Note: the PDK is modified. The flow below ran on ASAP7 with modified .lib files, in which the cells' delays, pin capacitances and power were randomly rescaled. The results are therefore not those of the original ASAP7. The other PDK files (.lef, .gds, wire RC) are unchanged.

===== src/rtl/fetch_sequencer_pkg.sv =====
// ---------------------------------------------------------------------------
// fetch_sequencer_pkg
// Shared LC-3 definitions for the fetch/decode sequencer: controller state
// encoding, opcode constants and PC source select encodings.
// ---------------------------------------------------------------------------
package fetch_sequencer_pkg;

    typedef enum logic [3:0] {
        ST_IDLE    = 4'd0,
        ST_FETCH1  = 4'd1,
        ST_FETCH2  = 4'd2,
        ST_FETCH3  = 4'd3,
        ST_DECODE  = 4'd4,
        ST_BR      = 4'd5,
        ST_JMP     = 4'd6,
        ST_JSR1    = 4'd7,
        ST_JSR2    = 4'd8,
        ST_EXEC    = 4'd9,
        ST_ILLEGAL = 4'd10
    } seq_state_t;

    // Opcodes the sequencer handles itself; everything else goes to EXEC.
    localparam logic [3:0] OP_BR       = 4'b0000;
    localparam logic [3:0] OP_JSR      = 4'b0100;
    localparam logic [3:0] OP_JMP      = 4'b1100;
    localparam logic [3:0] OP_RSVD_DEF = 4'b1101;

    // PC source select.
    localparam logic [1:0] PCSEL_INC  = 2'd0;
    localparam logic [1:0] PCSEL_ADDR = 2'd1;
    localparam logic [1:0] PCSEL_BUS  = 2'd2;

endpackage


===== src/rtl/fetch_sequencer.sv =====
// ---------------------------------------------------------------------------
// fetch_sequencer
// LC-3 style instruction fetch/decode sequencer. Fetches an instruction via
// MAR/MDR/IR, decodes the opcode, handles BR/JMP/JSR control flow directly
// and hands every other legal opcode to an external execute unit. Counts
// retired instructions; traps on the reserved opcode until reset.
//
// Ports
//   clk, rst            clock, asynchronous active-high reset
//   run                 1 = keep fetching; 0 = stop at next instruction end
//   mem_ready           memory read data valid
//   ir_op, ir_nzp       IR[15:12], IR[11:9]
//   cc_nzp              current condition codes
//   exec_done           execute unit finished the dispatched instruction
//   ld_pc, pc_sel       PC load strobe and source (INC/ADDR/BUS)
//   gate_pc/mdr/sr1     bus drivers
//   ld_mar/mdr/ir/r7    register load strobes
//   mem_en              memory read request
//   exec_start          one-cycle dispatch pulse
//   busy, illegal       instruction in flight; illegal opcode trapped
//   retired             completed-instruction count (wraps)
// ---------------------------------------------------------------------------
module fetch_sequencer
    import fetch_sequencer_pkg::*;
#(
    parameter int          RETIRE_W = 16,
    parameter logic [3:0]  OP_RSVD  = OP_RSVD_DEF
) (
    input  logic                clk,
    input  logic                rst,
    input  logic                run,
    input  logic                mem_ready,
    input  logic [3:0]          ir_op,
    input  logic [2:0]          ir_nzp,
    input  logic [2:0]          cc_nzp,
    input  logic                exec_done,
    output logic                ld_pc,
    output logic [1:0]          pc_sel,
    output logic                gate_pc,
    output logic                gate_mdr,
    output logic                gate_sr1,
    output logic                ld_mar,
    output logic                ld_mdr,
    output logic                ld_ir,
    output logic                ld_r7,
    output logic                mem_en,
    output logic                exec_start,
    output logic                busy,
    output logic                illegal,
    output logic [RETIRE_W-1:0] retired
);

    seq_state_t state, next_state;
    logic       dispatch;   // high during the first EXEC cycle only
    logic       instr_end;

    always_ff @(posedge clk or posedge rst) begin
        if (rst) begin
            state    <= ST_IDLE;
            dispatch <= 1'b0;
            retired  <= '0;
        end else begin
            state    <= next_state;
            dispatch <= (state == ST_DECODE) && (next_state == ST_EXEC);
            if (instr_end) begin
                retired <= retired + RETIRE_W'(1);
            end
        end
    end

    always_comb begin
        next_state = state;
        instr_end  = 1'b0;
        ld_pc      = 1'b0;
        pc_sel     = PCSEL_INC;
        gate_pc    = 1'b0;
        gate_mdr   = 1'b0;
        gate_sr1   = 1'b0;
        ld_mar     = 1'b0;
        ld_mdr     = 1'b0;
        ld_ir      = 1'b0;
        ld_r7      = 1'b0;
        mem_en     = 1'b0;
        exec_start = 1'b0;
        illegal    = 1'b0;
        busy       = (state != ST_IDLE);

        case (state)
            ST_IDLE: begin
                if (run) begin
                    next_state = ST_FETCH1;
                end
            end
            ST_FETCH1: begin
                gate_pc    = 1'b1;
                ld_mar     = 1'b1;
                ld_pc      = 1'b1;
                pc_sel     = PCSEL_INC;
                next_state = ST_FETCH2;
            end
            ST_FETCH2: begin
                // Read request stays up until memory answers; no timeout.
                mem_en = 1'b1;
                if (mem_ready) begin
                    ld_mdr     = 1'b1;
                    next_state = ST_FETCH3;
                end
            end
            ST_FETCH3: begin
                gate_mdr   = 1'b1;
                ld_ir      = 1'b1;
                next_state = ST_DECODE;
            end
            ST_DECODE: begin
                // Reserved opcode is checked first so an override that
                // collides with a control-flow opcode still traps.
                if (ir_op == OP_RSVD) begin
                    next_state = ST_ILLEGAL;
                end else if (ir_op == OP_BR) begin
                    next_state = ST_BR;
                end else if (ir_op == OP_JMP) begin
                    next_state = ST_JMP;
                end else if (ir_op == OP_JSR) begin
                    next_state = ST_JSR1;
                end else begin
                    next_state = ST_EXEC;
                end
            end
            ST_BR: begin
                if (|(ir_nzp & cc_nzp)) begin
                    ld_pc  = 1'b1;
                    pc_sel = PCSEL_ADDR;
                end
                instr_end = 1'b1;
            end
            ST_JMP: begin
                gate_sr1  = 1'b1;
                ld_pc     = 1'b1;
                pc_sel    = PCSEL_BUS;
                instr_end = 1'b1;
            end
            ST_JSR1: begin
                gate_pc    = 1'b1;
                ld_r7      = 1'b1;
                next_state = ST_JSR2;
            end
            ST_JSR2: begin
                ld_pc = 1'b1;
                if (ir_nzp[2]) begin
                    pc_sel = PCSEL_ADDR;
                end else begin
                    pc_sel   = PCSEL_BUS;
                    gate_sr1 = 1'b1;
                end
                instr_end = 1'b1;
            end
            ST_EXEC: begin
                // exec_done during the dispatch cycle belongs to nothing we
                // issued, so it is ignored.
                if (dispatch) begin
                    exec_start = 1'b1;
                end else if (exec_done) begin
                    instr_end = 1'b1;
                end
            end
            ST_ILLEGAL: begin
                illegal = 1'b1;
            end
            default: begin
                next_state = ST_IDLE;
            end
        endcase

        if (instr_end) begin
            next_state = run ? ST_FETCH1 : ST_IDLE;
        end
    end

endmodule


===== config.mk =====
export PLATFORM = asap7
export DESIGN_NAME = fetch_sequencer
export DESIGN_NICKNAME = d
export VERILOG_FILES = /design/src/rtl/fetch_sequencer_pkg.sv /design/src/rtl/fetch_sequencer.sv
export SDC_FILE = /design/constraint.sdc
export NUM_CORES = 1
export LEC_CHECK = 0
export BUFFER_PORTS_ARGS = -buffer_cell BUFx2_ASAP7_75t_R
export CAP_MARGIN = 25
export CORE_UTILIZATION = 34
export CORNER = WC
export DETAILED_ROUTE_END_ITERATION = 12
export PLACE_DENSITY_LB_ADDON = 0.2
export REMOVE_ABC_BUFFERS = 1
export SLEW_MARGIN = 20
export SYNTH_ARGS = -nofsm -noshare
export SYNTH_HDL_FRONTEND = slang
export SYNTH_SLANG_ARGS = --single-unit
export WC_NLDM_LIB_FILES = /design/modified/asap7sc7p5t_AO_RVT_SS_nldm_211120.lib /design/modified/asap7sc7p5t_INVBUF_RVT_SS_nldm_220122.lib /design/modified/asap7sc7p5t_OA_RVT_SS_nldm_211120.lib /design/modified/asap7sc7p5t_SIMPLE_RVT_SS_nldm_211120.lib /design/modified/asap7sc7p5t_SEQ_RVT_SS_nldm_220123.lib

===== constraint.sdc =====
# times in ps, capacitances in fF
create_clock -name clk -period 520 [get_ports clk]
set_input_delay 104 -clock clk [delete_from_list [all_inputs] [get_ports clk]]
set_output_delay 104 -clock clk [all_outputs]
set_load 2 [all_outputs]

===== asap7_excerpts/config.mk =====
# Some lines of asap7/config.mk
# A value set with ?= is a default, which the design's own settings replace.
export DONT_USE_CELLS          = *x1p*_ASAP7* *xp*_ASAP7*
export DONT_USE_CELLS          += SDF* ICG*
export PLACE_DENSITY ?= 0.60
export MIN_ROUTING_LAYER       ?= M2
export MIN_CLK_ROUTING_LAYER   ?= M4
export MAX_ROUTING_LAYER       ?= M7

===== asap7_excerpts/tech.lef =====
# Some lines of asap7/lef/asap7_tech_1x_201209.lef
LAYER M2
  TYPE ROUTING ;
  DIRECTION HORIZONTAL ;
  WIDTH 0.018 ;
  PITCH 0.045 0.036 ;
END M2
LAYER M3
  TYPE ROUTING ;
  DIRECTION VERTICAL ;
  PITCH 0.036 ;
  WIDTH 0.018 ;
END M3
LAYER M4
  TYPE ROUTING ;
  DIRECTION HORIZONTAL ;
  PITCH 0.048 ;
  WIDTH 0.024 ;
END M4
LAYER M5
  TYPE ROUTING ;
  DIRECTION VERTICAL ;
  PITCH 0.048 ;
  WIDTH 0.024 ;
END M5
LAYER M6
  TYPE ROUTING ;
  DIRECTION HORIZONTAL ;
  PITCH 0.064 ;
  WIDTH 0.032 ;
END M6
LAYER M7
  TYPE ROUTING ;
  DIRECTION VERTICAL ;
  PITCH 0.064 ;
  WIDTH 0.032 ;
  TYPE ROUTING ;
  DIRECTION VERTICAL ;
END M7
# Some lines of asap7/lef/asap7sc7p5t_28_R_1x_220121a.lef
SITE asap7sc7p5t
  CLASS CORE ;
  SIZE 0.054 BY 0.270 ;
END asap7sc7p5t

===== asap7_excerpts/setRC.tcl =====
# Some lines of asap7/setRC.tcl
# kohm/um and fF/um, for estimates until the routed wires are extracted.
set_layer_rc -layer M2 -resistance 4.62311E-02 -capacitance 1.84542E-01
set_layer_rc -layer M3 -resistance 3.63251E-02 -capacitance 1.53955E-01
set_layer_rc -layer M4 -resistance 2.03083E-02 -capacitance 1.89434E-01
set_layer_rc -layer M5 -resistance 1.93005E-02 -capacitance 1.71593E-01
set_layer_rc -layer M6 -resistance 1.18619E-02 -capacitance 1.76146E-01
set_layer_rc -layer M7 -resistance 1.25311E-02 -capacitance 1.47030E-01
set_wire_rc -signal -resistance 3.23151E-02 -capacitance 1.73323E-01
set_wire_rc -clock -resistance 5.13971E-02 -capacitance 1.44549E-01

===== asap7_excerpts/modified/cells.lib =====
/* modified .lib: these are not the original PDK's values */
/* An excerpt, not the whole library; the values are the modified ones that the flow read. Cells:
   for some kinds of gate, the type with the most total area after synthesis of the first run. Some
   cells of the worst setup path after layout of the first run are included. Some of that path's
   arcs have their delay table, with only the index points near the path's slews and loads. Of an
   arc's conditions, only those that set its delay on the path are kept. Further tables are
   examples, with their first few index points only. All files have the units and conditions of the
   first. Other cells, attributes and tables are omitted. */
/* /design/modified/asap7sc7p5t_AO_RVT_SS_nldm_211120.lib (modified) */
library (asap7sc7p5t_AO_RVT_SS_nldm_211120) {
  delay_model : table_lookup;
  capacitive_load_unit (1,ff);
  leakage_power_unit : "1pW";
  time_unit : "1ps";
  voltage_unit : "1V";
  input_threshold_pct_fall : 50;
  input_threshold_pct_rise : 50;
  nom_voltage : 0.63;
  output_threshold_pct_fall : 50;
  output_threshold_pct_rise : 50;
  slew_lower_threshold_pct_fall : 10;
  slew_lower_threshold_pct_rise : 10;
  slew_upper_threshold_pct_fall : 90;
  slew_upper_threshold_pct_rise : 90;
  lu_table_template (delay_template_7x7_x1) {
    variable_1 : input_net_transition;
    variable_2 : total_output_net_capacitance;
  }
  cell (AO21x1_ASAP7_75t_R) {
    area : 0.08748;
    leakage_power () {
      value : 3574.08;
    }
    pin (Y) {
      direction : output;
      function : "(A1 * A2) + (B)";
      max_capacitance : 46.08;
    }
    pin (A1) {
      direction : input;
      capacitance : 0.514506;
    }
    pin (A2) {
      direction : input;
      capacitance : 0.528252;
    }
    pin (B) {
      direction : input;
      capacitance : 0.529141;
    }
  }
  cell (AO21x2_ASAP7_75t_R) {
    area : 0.10206;
    pin (Y) {
      direction : output;
      function : "(A1 * A2) + (B)";
      max_capacitance : 92.16;
      timing () {
        related_pin : "B";
        timing_sense : positive_unate;
        timing_type : combinational;
        when : "(!A1 * A2)";
        cell_rise (delay_template_7x7_x1) {
          index_1 ("5, 10, 20, 40");
          index_2 ("5.76, 11.52, 23.04");
          values ( \
            "28.4378, 42.7854, 71.2685", \
            "29.8255, 44.2079, 72.6897", \
            "32.6847, 47.0555, 75.557", \
            "37.8075, 52.1949, 80.7083" \
          );
        }
      }
    }
    pin (A1) {
      direction : input;
      capacitance : 0.514953;
    }
    pin (A2) {
      direction : input;
      capacitance : 0.529686;
    }
    pin (B) {
      direction : input;
      capacitance : 0.530288;
    }
  }
}
/* /design/modified/asap7sc7p5t_INVBUF_RVT_SS_nldm_220122.lib (modified) */
library (asap7sc7p5t_INVBUF_RVT_SS_nldm_211120) {
  lu_table_template (delay_template_7x7_x1) {
    variable_1 : input_net_transition;
    variable_2 : total_output_net_capacitance;
  }
  power_lut_template (power_template_7x7_x1) {
    variable_1 : input_transition_time;
    variable_2 : total_output_net_capacitance;
  }
  cell (BUFx2_ASAP7_75t_R) {
    area : 0.0729;
    leakage_power () {
      value : 3507.77;
    }
    pin (Y) {
      direction : output;
      function : "A";
      max_capacitance : 92.16;
      timing () {
        related_pin : "A";
        timing_sense : positive_unate;
        timing_type : combinational;
        cell_rise (delay_template_7x7_x1) {
          index_1 ("10, 20, 40");
          index_2 ("1.44, 2.88, 5.76");
          values ( \
            "18.4129, 22.1379, 28.8308", \
            "20.9279, 24.6193, 31.3879", \
            "25.6914, 29.3971, 36.1721" \
          );
        }
      }
    }
    pin (A) {
      direction : input;
      capacitance : 0.39507;
    }
  }
  cell (INVx1_ASAP7_75t_R) {
    area : 0.04374;
    leakage_power () {
      value : 1081.95;
    }
    pin (Y) {
      direction : output;
      function : "!A";
      max_capacitance : 46.08;
      timing () {
        related_pin : "A";
        timing_sense : negative_unate;
        timing_type : combinational;
        cell_rise (delay_template_7x7_x1) {
          index_1 ("20, 40, 80");
          index_2 ("2.88, 5.76");
          values ( \
            "22.573, 36.7316", \
            "28.4175, 42.617", \
            "38.4415, 54.3146" \
          );
        }
      }
      internal_power () {
        related_pin : "A";
        rise_power (power_template_7x7_x1) {
          index_1 ("5, 10");
          index_2 ("0.72, 1.44, 2.88");
          values ( \
            "0.131353, 0.133381, 0.134823", \
            "0.127599, 0.130489, 0.132188" \
          );
        }
      }
    }
    pin (A) {
      direction : input;
      capacitance : 0.486163;
    }
  }
}
/* /design/modified/asap7sc7p5t_OA_RVT_SS_nldm_211120.lib (modified) */
library (asap7sc7p5t_OA_RVT_SS_nldm_211120) {
  lu_table_template (delay_template_7x7_x1) {
    variable_1 : input_net_transition;
    variable_2 : total_output_net_capacitance;
  }
  cell (OA211x2_ASAP7_75t_R) {
    area : 0.11664;
    leakage_power () {
      value : 3703.79;
    }
    pin (Y) {
      direction : output;
      function : "(A1 * B * C) + (A2 * B * C)";
      max_capacitance : 92.16;
      timing () {
        related_pin : "A1";
        timing_sense : positive_unate;
        timing_type : combinational;
        cell_rise (delay_template_7x7_x1) {
          index_1 ("5, 10");
          index_2 ("1.44, 2.88, 5.76");
          values ( \
            "37.0772, 43.4712, 54.1743", \
            "38.437, 44.8153, 55.5313" \
          );
        }
      }
    }
    pin (A1) {
      direction : input;
      capacitance : 0.380115;
    }
    pin (A2) {
      direction : input;
      capacitance : 0.404379;
    }
    pin (B) {
      direction : input;
      capacitance : 0.306551;
    }
    pin (C) {
      direction : input;
      capacitance : 0.315131;
    }
  }
}
/* /design/modified/asap7sc7p5t_SIMPLE_RVT_SS_nldm_211120.lib (modified) */
library (asap7sc7p5t_SIMPLE_RVT_SS_nldm_211120) {
  lu_table_template (delay_template_7x7_x1) {
    variable_1 : input_net_transition;
    variable_2 : total_output_net_capacitance;
  }
  power_lut_template (power_template_7x7_x1) {
    variable_1 : input_transition_time;
    variable_2 : total_output_net_capacitance;
  }
  cell (AND3x1_ASAP7_75t_R) {
    area : 0.08748;
    leakage_power () {
      value : 2352.17;
    }
    pin (Y) {
      direction : output;
      function : "(A * B * C)";
      max_capacitance : 46.08;
    }
    pin (A) {
      direction : input;
      capacitance : 0.548668;
    }
    pin (B) {
      direction : input;
      capacitance : 0.511133;
    }
    pin (C) {
      direction : input;
      capacitance : 0.510343;
    }
  }
  cell (AND4x2_ASAP7_75t_R) {
    area : 0.11664;
    pin (Y) {
      direction : output;
      function : "(A * B * C * D)";
      max_capacitance : 92.16;
      timing () {
        related_pin : "B";
        timing_sense : positive_unate;
        timing_type : combinational;
        cell_rise (delay_template_7x7_x1) {
          index_1 ("20, 40, 80");
          index_2 ("1.44, 2.88");
          values ( \
            "34.8213, 39.6277", \
            "37.8342, 42.7382", \
            "43.913, 48.7722" \
          );
        }
      }
    }
    pin (A) {
      direction : input;
      capacitance : 0.551918;
    }
    pin (B) {
      direction : input;
      capacitance : 0.510145;
    }
    pin (C) {
      direction : input;
      capacitance : 0.506516;
    }
    pin (D) {
      direction : input;
      capacitance : 0.524189;
    }
  }
  cell (NAND2x1_ASAP7_75t_R) {
    area : 0.08748;
    leakage_power () {
      value : 1591.04;
    }
    pin (Y) {
      direction : output;
      function : "(!A) + (!B)";
      max_capacitance : 46.08;
      timing () {
        related_pin : "A";
        timing_sense : negative_unate;
        timing_type : combinational;
        cell_rise (delay_template_7x7_x1) {
          index_1 ("5, 10");
          index_2 ("0.72, 1.44");
          values ( \
            "14.1904, 18.69", \
            "15.7491, 20.2874" \
          );
        }
      }
    }
    pin (A) {
      direction : input;
      capacitance : 1.06363;
    }
    pin (B) {
      direction : input;
      capacitance : 1.06311;
    }
  }
  cell (NOR2x1_ASAP7_75t_R) {
    area : 0.08748;
    leakage_power () {
      value : 2164.05;
    }
    pin (Y) {
      direction : output;
      function : "(!A * !B)";
      max_capacitance : 46.08;
      timing () {
        related_pin : "A";
        timing_sense : negative_unate;
        timing_type : combinational;
        cell_rise (delay_template_7x7_x1) {
          index_1 ("5, 10");
          index_2 ("0.72, 1.44");
          values ( \
            "9.34295, 12.4585", \
            "10.4365, 13.5751" \
          );
        }
      }
    }
    pin (A) {
      direction : input;
      capacitance : 1.02482;
    }
    pin (B) {
      direction : input;
      capacitance : 1.04166;
    }
  }
  cell (OR2x2_ASAP7_75t_R) {
    area : 0.08748;
    pin (Y) {
      direction : output;
      function : "(A) + (B)";
      max_capacitance : 92.16;
      timing () {
        related_pin : "A";
        timing_sense : positive_unate;
        timing_type : combinational;
        cell_rise (delay_template_7x7_x1) {
          index_1 ("40, 80");
          index_2 ("1.44, 2.88, 5.76");
          values ( \
            "35.7127, 40.5708, 49.4423", \
            "45.9809, 50.9488, 59.8835" \
          );
        }
      }
    }
    pin (A) {
      direction : input;
      capacitance : 0.373697;
    }
    pin (B) {
      direction : input;
      capacitance : 0.384589;
    }
  }
  cell (OR3x1_ASAP7_75t_R) {
    area : 0.08748;
    leakage_power () {
      value : 1910.77;
    }
    pin (Y) {
      direction : output;
      function : "(A) + (B) + (C)";
      max_capacitance : 46.08;
    }
    pin (A) {
      direction : input;
      capacitance : 0.433851;
    }
    pin (B) {
      direction : input;
      capacitance : 0.403613;
    }
    pin (C) {
      direction : input;
      capacitance : 0.404025;
    }
  }
  cell (TIEHIx1_ASAP7_75t_R) {
    area : 0.04374;
    leakage_power () {
      value : 2.06519;
    }
    pin (H) {
      direction : output;
      function : "1";
    }
  }
  cell (XNOR2x2_ASAP7_75t_R) {
    area : 0.16038;
    leakage_power () {
      value : 7773.51;
    }
    pin (Y) {
      direction : output;
      function : "(A * B) + (!A * !B)";
      max_capacitance : 92.16;
      timing () {
        related_pin : "A";
        timing_sense : positive_unate;
        timing_type : combinational;
        when : "B";
        cell_rise (delay_template_7x7_x1) {
          index_1 ("5, 10");
          index_2 ("1.44, 2.88, 5.76");
          values ( \
            "28.0365, 33.2107, 42.1507", \
            "29.2001, 34.376, 43.317" \
          );
        }
      }
      internal_power () {
        related_pin : "B";
        when : "!A";
        rise_power (power_template_7x7_x1) {
          index_1 ("5, 10");
          index_2 ("1.44, 2.88");
          values ( \
            "0.409905, 0.415754", \
            "0.406155, 0.41188" \
          );
        }
      }
    }
    pin (A) {
      direction : input;
      capacitance : 0.712731;
    }
    pin (B) {
      direction : input;
      capacitance : 0.678445;
    }
  }
}
/* /design/modified/asap7sc7p5t_SEQ_RVT_SS_nldm_220123.lib (modified) */
library (asap7sc7p5t_SEQ_RVT_SS_nldm_220123) {
  lu_table_template (delay_template_7x7) {
    variable_1 : input_net_transition;
    variable_2 : total_output_net_capacitance;
  }
  power_lut_template (passive_power_template_7x1) {
    variable_1 : input_transition_time;
  }
  cell (DFFASRHQNx1_ASAP7_75t_R) {
    area : 0.37908;
    leakage_power () {
      value : 5766.32;
    }
    pin (QN) {
      direction : output;
      function : "IQN";
      max_capacitance : 46.08;
      timing () {
        related_pin : "CLK";
        timing_sense : non_unate;
        timing_type : rising_edge;
        cell_fall (delay_template_7x7) {
          index_1 ("20, 40");
          index_2 ("2.88, 5.76, 11.52, 23.04");
          values ( \
            "62.3768, 74.0875, 92.7162, 125.866", \
            "66.3178, 78.0205, 96.6691, 129.808" \
          );
        }
      }
    }
    pin (CLK) {
      direction : input;
      capacitance : 0.403603;
      internal_power () {
        when : "(!D * !RESETN * !SETN * !QN)";
        rise_power (passive_power_template_7x1) {
          index_1 ("5, 10");
          values ( \
            "0.212268, 0.210696" \
          );
        }
      }
    }
    pin (D) {
      direction : input;
      capacitance : 0.490864;
    }
    pin (RESETN) {
      direction : input;
      capacitance : 0.654743;
    }
    pin (SETN) {
      direction : input;
      capacitance : 0.954561;
    }
    ff (IQN,IQNN) {
      clear : "!SETN";
      clocked_on : "CLK";
      next_state : "!D";
      preset : "!RESETN";
    }
  }
}

Results with the modified .lib:
* Cells and area after synthesis of the first run, for the excerpt's cell types
** Cells by type
- DFFASRHQNx1 :: count 21, total area 7.961 µm²
- XNOR2x2 :: count 12, total area 1.925 µm²
- INVx1 :: count 30, total area 1.312 µm²
- OA211x2 :: count 10, total area 1.166 µm²
- AND3x1 :: count 10, total area 0.875 µm²
- BUFx2 :: count 12, total area 0.875 µm²
- NOR2x1 :: count 8, total area 0.700 µm²
- OR3x1 :: count 7, total area 0.612 µm²
- AO21x1 :: count 4, total area 0.350 µm²
- OR2x2 :: count 4, total area 0.350 µm²
- AND4x2 :: count 2, total area 0.233 µm²
- NAND2x1 :: count 2, total area 0.175 µm²
- AO21x2 :: count 1, total area 0.102 µm²
- TIEHIx1 :: count 1, total area 0.044 µm²
- types not in the excerpt (15) :: count 36, total area 4.082 µm²
- all cells :: count 160, total area 20.762 µm²

* Slew, load and delay along the final worst setup path of the first run
With extracted wires. A load is pins plus wire; the timer also models wire resistance, so a delay can differ from the table's value at that load.
** Start of the path
- Kind :: register to output
- Clock arrival at the launching flip-flop :: 46.4 ps
** Arc by arc
- DFFASRHQNx1 :: pins CLK -> QN, transitions rise -> fall, wire delay to the input 0.0 ps, input slew 38.7 ps, fanout 11, output load 8.12 fF, cell delay 84.6 ps, arrival at the output 131.0 ps
- INVx1 :: pins A -> Y, transitions fall -> rise, wire delay to the input 1.5 ps, input slew 65.7 ps, fanout 5, output load 3.12 fF, cell delay 36.1 ps, arrival at the output 168.6 ps
- AND4x2 :: pins B -> Y, transitions rise -> rise, wire delay to the input 0.2 ps, input slew 46.0 ps, fanout 1, output load 0.59 fF, cell delay 35.9 ps, arrival at the output 204.6 ps
- AO21x2 :: pins B -> Y, transitions rise -> rise, wire delay to the input 0.0 ps, input slew 13.6 ps, fanout 18, output load 11.47 fF, cell delay 44.3 ps, arrival at the output 249.0 ps
- OR2x2 :: pins A -> Y, transitions rise -> rise, wire delay to the input 0.7 ps, input slew 70.7 ps, fanout 1, output load 0.49 fF, cell delay 40.3 ps, arrival at the output 290.0 ps
- BUFx2 :: pins A -> Y, transitions rise -> rise, wire delay to the input 0.0 ps, input slew 12.0 ps, fanout 1, output load 2.12 fF, cell delay 20.6 ps, arrival at the output 310.6 ps
** At the end point
- Arrival time :: 310.8 ps
- Required time :: 416.0 ps
- Slack :: 105.2 ps

Results with the modified .lib:
==> results.cfg, run 1 <==
[placed_design]
post-dp-hpwl_um = 298
io_buffer_count = 44
numPlacedInstances = 267
dp_slack_ps = 144
gp_congestion = 0.509

[hold_path]
hold_end = retired[15]
hp-class = register to register
hp-start = retired[15]
whs_path_depth = 1

[flow_run]
maxCapViolations = 0

[synthesis]
synth_comb_area_leader = simple AND/OR/NAND/NOR gates
yosysWarnings = 1
synth-xor-area-share = 0.126
syn_inst = 160
synth-seq-cells = 21
yosys_most_used_dff = DFFASRHQNx1
yosys-top-cells-area = DFFASRHQNx1 (38%), XNOR2x2 (9.3%), INVx1 (6.3%), OA211x2 (5.6%), OA21x2 (5.4%)
yosys.area.top_type = DFFASRHQNx1
async_reset_ff_frac = 1.00
synth-seq-area-share = 0.383
synth_cell_types = 29
synth_top_area_frac = 0.383
synthesis.area_sq_um = 20.8
synth-compound-area-share = 0.168
synth_fa_ha_area_frac = 0
syn_area_per_cell_sq_um = 0.130
synthTopCellsByCount = INVx1 (30), DFFASRHQNx1 (21), BUFx2 (12), XNOR2x2 (12), OA21x2 (11)
synth_most_common_cell = INVx1
yosys.area_share.simple = 0.204

[sta]
hold_viol = 0
fin_setup_tns_ps = 0
fin_skew_ps = 4.46
fin_crit_sh = 0.798
fmax_mhz = 2410
tightestPinTransition_ps = 198
worst_hold_slack_ps = 48.3
relSlewSlack = 0.380
drv_slew = 0
rsz0062_at_grt = false
finalSetupViolations = 0
fin_ws_ps = 105
period_needed_ps = 415

[die]
io_pins = 45
core-area_sq_um = 58.8
dieWidth_um = 9.81
die_y_um = 9.81
start_util = 0.353
die_area_sq_um = 96.3
row_count = 28

[worst_setup_path]
worstRegToRegCells = 5
arrival_ps = 311
slowest_stage = DFFASRHQNx1
crit_family = flip-flops
path_class = register to output pin
critPathLaunchType = register
cpPeakStageDelay_ps = 85
crit_required_ps = 416
regToRegEndpoint = retired[13]
regToRegSetupSlack_ps = 188
critical_path.max_fanout = 18
r2r-start = retired[5]
crit_chain = INVx1, AND4x2, AO21x2, OR2x2, BUFx2
endpoint_kind = output pin
cp_num_buf_inv = 2

[grt]
grt_pass1_wl_um = 648
grt_max_degree = 22
grt.overflow.total = 0
grtUsageTotal = 0.0512
grt_pass1_vias = 1440

[route]
finalWirelength_um = 386
dr.first_iter.drc_count = 20
ant_nets = 0
wire_per_inst_um = 1.42
vias = 1535
avgViaCountPerCell = 5.66
drtPass1Iterations = 2
drc_errors = 0

[clock_tree]
worstSkewPairLatency_ps = 46
post-cts-setup-buffers = 0
cts_tree = built
cts_inserted_buffers = 3
ctsResizeCount = 0
root_buffer = BUFx2
cts.clk_slew.worst_paths_ps = 39
clk_path_buf_depth = 2
cts.sinks = 21
hold_buffers = 0
ctsHtreeMaxLevel = 1

[power_and_ir_drop]
cellPowerDensity_mw_per_mm2 = 9320
leakagePower_nw = 456
irDropWorstVdd_mv = 1.74

[layout]
syn_to_final_growth_pct = 24.2
drive_gt1_frac = 0.465
fin_cells = 271
finalNetCount = 231
n_antenna_cell = 0
fillCellCount = 335

[outcome]
status = completed
==> sequential cells by signal (all words and copies together) (netlist names) <==
name / count
retired: 16
dispatch: 1
state: 4
==> kinds of logic (layout without fill, tap and decap cells) <==
group / after synthesis / after routing
AO/OA/AOI/OAI: 31 / 31
buffers and inverters: 45 / 80
AND/OR/NAND/NOR: 46 / 46
other: 1 / 21
flip-flops: 21 / 21
XOR/XNOR: 16 / 16
==> where the power goes <==
part	total [mW]	internal, mW	switching, mW	leakage (nW)
Sequential	0.0864	0.0629	0.0234	78.4
Clock	0.0174	0.00648	0.0109	6.88
Combinational	0.136	0.0799	0.0562	371
==> per-layer routing <==
layer / global-route usage / vias to the layer above / wire length [um]
M1: - / 602 / -
M2: 0.112 / 823 / 151
M3: 0.0939 / 85 / 181
M4: 0.0201 / 25 / 31
M5: 0.0258 / 0 / 22
M6: 0 / 0 / 0
M7: 0 / - / 0
==> area by class of cell <==
type	count	area [sq um]	share of cell area
clock inverters	1	0.0729	0.00283
inverters	32	1.43	0.0554
repair buffers	44	3.21	0.124
multi-input cells	93	10.3	0.401
well taps	56	1.63	0.0633
tie cells	21	0.919	0.0356
clock buffers	3	0.219	0.00848
flip-flops and latches	21	7.96	0.309
==> cells in the final DEF (no fill, tap or decap), types with 4 or more instances in the layout <==
cell type	count
XNOR2x2	12
AO21x1	4
DFFASRHQNx1	21
OA21x2	11
NOR2x1	8
AND3x1	10
OR3x1	7
OA211x2	10
INVx1	30
XNOR2x1	4
TIEHIx1	21
BUFx2	47
OR2x2	4
AND2x2	7
==> worst max path at each step <==
stage / startpoint / endpoint / slack (ps) / cells past startpoint
global route: state[1] / ld_pc / 89 / 5
CTS: state[1] / ld_pc / 107 / 5
finish: state[1] / ld_pc / 105 / 5
floorplan: cc_nzp[1] / ld_pc / 181 / 3
detailed placement: ir_nzp[2] / ld_pc / 144 / 5
global placement: ir_nzp[2] / ld_pc / 144 / 5
==> per-stage QoR <==
stage	total power [mW]	instance area, sq um	utilization
floorplan	0.185	20.6	-
global placement	0.225	25.5	0.434
detailed placement	0.225	25.5	0.434
CTS	0.242	25.8	0.438
global route	0.252	25.8	0.438
finish	0.240	25.8	0.438
Note: power is estimated with default switching activity, not from simulation.
==> run 2: changes to the inputs <==
==> constraint.sdc (replaced) <==
# times in ps, capacitances in fF
create_clock -name clk -period 360 [get_ports clk]
set_input_delay 72 -clock clk [delete_from_list [all_inputs] [get_ports clk]]
set_output_delay 72 -clock clk [all_outputs]
set_load 2 [all_outputs]
Results with the modified .lib:
==> run 2 against run 1 <==
Compared with the run above:
- critical path depth stayed put
- flip-flop and latch count is the same
- utilization rose by 1.2 points
- count of clock-buffer cells in the layout is the same
- routed wire length increased by 1.8%
- sequential power rose by 33%
- critical path type unchanged
- critical endpoint unchanged
==> results.cfg, run 2 (synthesis results as in run 1) <==
[layout]
final_cell_mix = BUFx2 (47), INVx1 (30), DFFASRHQNx1 (21), TIEHIx1 (21), XNOR2x2 (12)
drive_gt1_frac = 0.484
fillCellCount = 316
final_core_util = 0.450
regArea_sq_um = 7.96
largest_reg_flops = 16
layout_commonest_cell = BUFx2
multi_input_area_sq_um = 10.3
regMostFlops = retired
syn_to_final_growth_pct = 27.5
finalNetCount = 239
n_antenna_cell = 0
reg.largest.list = retired: 16 flops, state: 4 flops, dispatch: 1 flops

[placed_design]
io_buffer_count = 44
gp_congestion = 0.525
post-dp-hpwl_um = 306

[die]
start_util = 0.353
row_count = 28
core-area_sq_um = 58.8
die_area_sq_um = 96.3
io_pins = 45
die_y_um = 9.81
dieWidth_um = 9.81

[clock_tree]
cts.sinks = 21
root_buffer = BUFx2
ctsHtreeMaxLevel = 1
worstSkewPairLatency_ps = 47
ctsResizeCount = 0
cts_tree = built
post-cts-setup-buffers = 3
hold_buffers = 0
cts.clk_slew.worst_paths_ps = 40
clk_path_buf_depth = 2
cts_inserted_buffers = 3

[hold_path]
hold_end = state[0]
hp-start = run
whs_path_depth = 2
hp-class = input pin to register

[worst_setup_path]
crit_required_ps = 288
arrival_ps = 276
worstRegToRegCells = 5
path_class = register to output pin
r2r-start = retired[7]
critPathLaunchType = register
critical_path.max_fanout = 6
regToRegSetupSlack_ps = 31
endpoint_kind = output pin
regToRegEndpoint = retired[13]

[route]
wire_per_inst_um = 1.41
dr.first_iter.drc_count = 34
wl_m3_um = 188
drc_errors = 0
ant_nets = 0
avgViaCountPerCell = 5.60
vias = 1563
drtPass1Iterations = 3
routed-wl-m4_um = 35
finalWirelength_um = 393
wl_m2_um = 147

[sta]
drv_slew = 0
period_needed_ps = 348
finalSetupViolations = 0
tightestPinTransition_ps = 195
fin_crit_sh = 0.966
hold_viol = 0
fin_skew_ps = 5.87
rsz0062_at_grt = false
fmax_mhz = 2870
relSlewSlack = 0.392
fin_setup_tns_ps = 0

[grt]
grt_pass1_wl_um = 659
grt_max_degree = 22
grt.overflow.total = 0
grt_pass1_vias = 1530
grtUsageTotal = 0.0515

[outcome]
status = completed

[power_and_ir_drop]
cellPowerDensity_mw_per_mm2 = 13700
leakagePower_nw = 484
irDropWorstVdd_mv = 2.48

[flow_run]
maxCapViolations = 0
==> run 2: cell count changes in the layout (fill, tap and decap cells not counted) <==
cell   previous run  this run
BUFx3             0         8
==> run 2: where the power goes <==
group	leakage, nW	switching (mW)	total [mW]	internal [mW]
clock	6.88	0.0159	0.0253	0.00936
sequential	78.4	0.0241	0.115	0.0908
combinational	398	0.0936	0.221	0.127
==> run 2: how the worst max path moves through the flow <==
stage / from / endpoint / slack, ps / cells past startpoint
detailed placement: retired[7] / retired[14] / 34 / 5
CTS: state[1] / ld_pc / 13 / 5
global placement: retired[7] / retired[13] / 36 / 5
finish: state[1] / ld_pc / 12 / 5
global route: state[1] / ld_pc / 4 / 5
floorplan: retired[5] / retired[13] / 42 / 5
==> run 2: final cells by class <==
type | count | share of cell area
multi-input combinational | 93 | 0.390
sequential | 21 | 0.301
timing repair buffer | 52 | 0.148
tap | 56 | 0.0617
inverter | 32 | 0.0540
tie | 21 | 0.0347
clock buffer | 3 | 0.00826
clock inverter | 1 | 0.00275
==> run 2: stage by stage <==
step	setup slack [ps]	instance area [sq um]	hold WS [ps]	cells	total power, mW
after global routing	3.87	26.5	44.1	279	0.376
final	12.1	26.5	47.0	279	0.361
after floorplan	42.2	20.6	47.4	167	0.267
after global placement	36.4	25.9	49.1	272	0.335
after CTS	12.7	26.5	47.2	279	0.363
after detailed placement	34.3	25.9	49.6	272	0.335
==> run 2: critical path: stages (launching register included) <==
cell and delay [ps]:
DFFASRHQNx1 71, BUFx3 31, AND2x2 22, OA211x2 49
OR2x2 32, BUFx2 22
==> run 2: metal layers <==
metal | vias up | part of all wire | global-route usage
M1 | 617 | - | -
M3 | 95 | 0.48 | 0.0999
M6 | 0 | 0 | 0
M2 | 827 | 0.37 | 0.109
M5 | 0 | 0.053 | 0.0245
M4 | 24 | 0.089 | 0.0189
M7 | - | 0 | 0
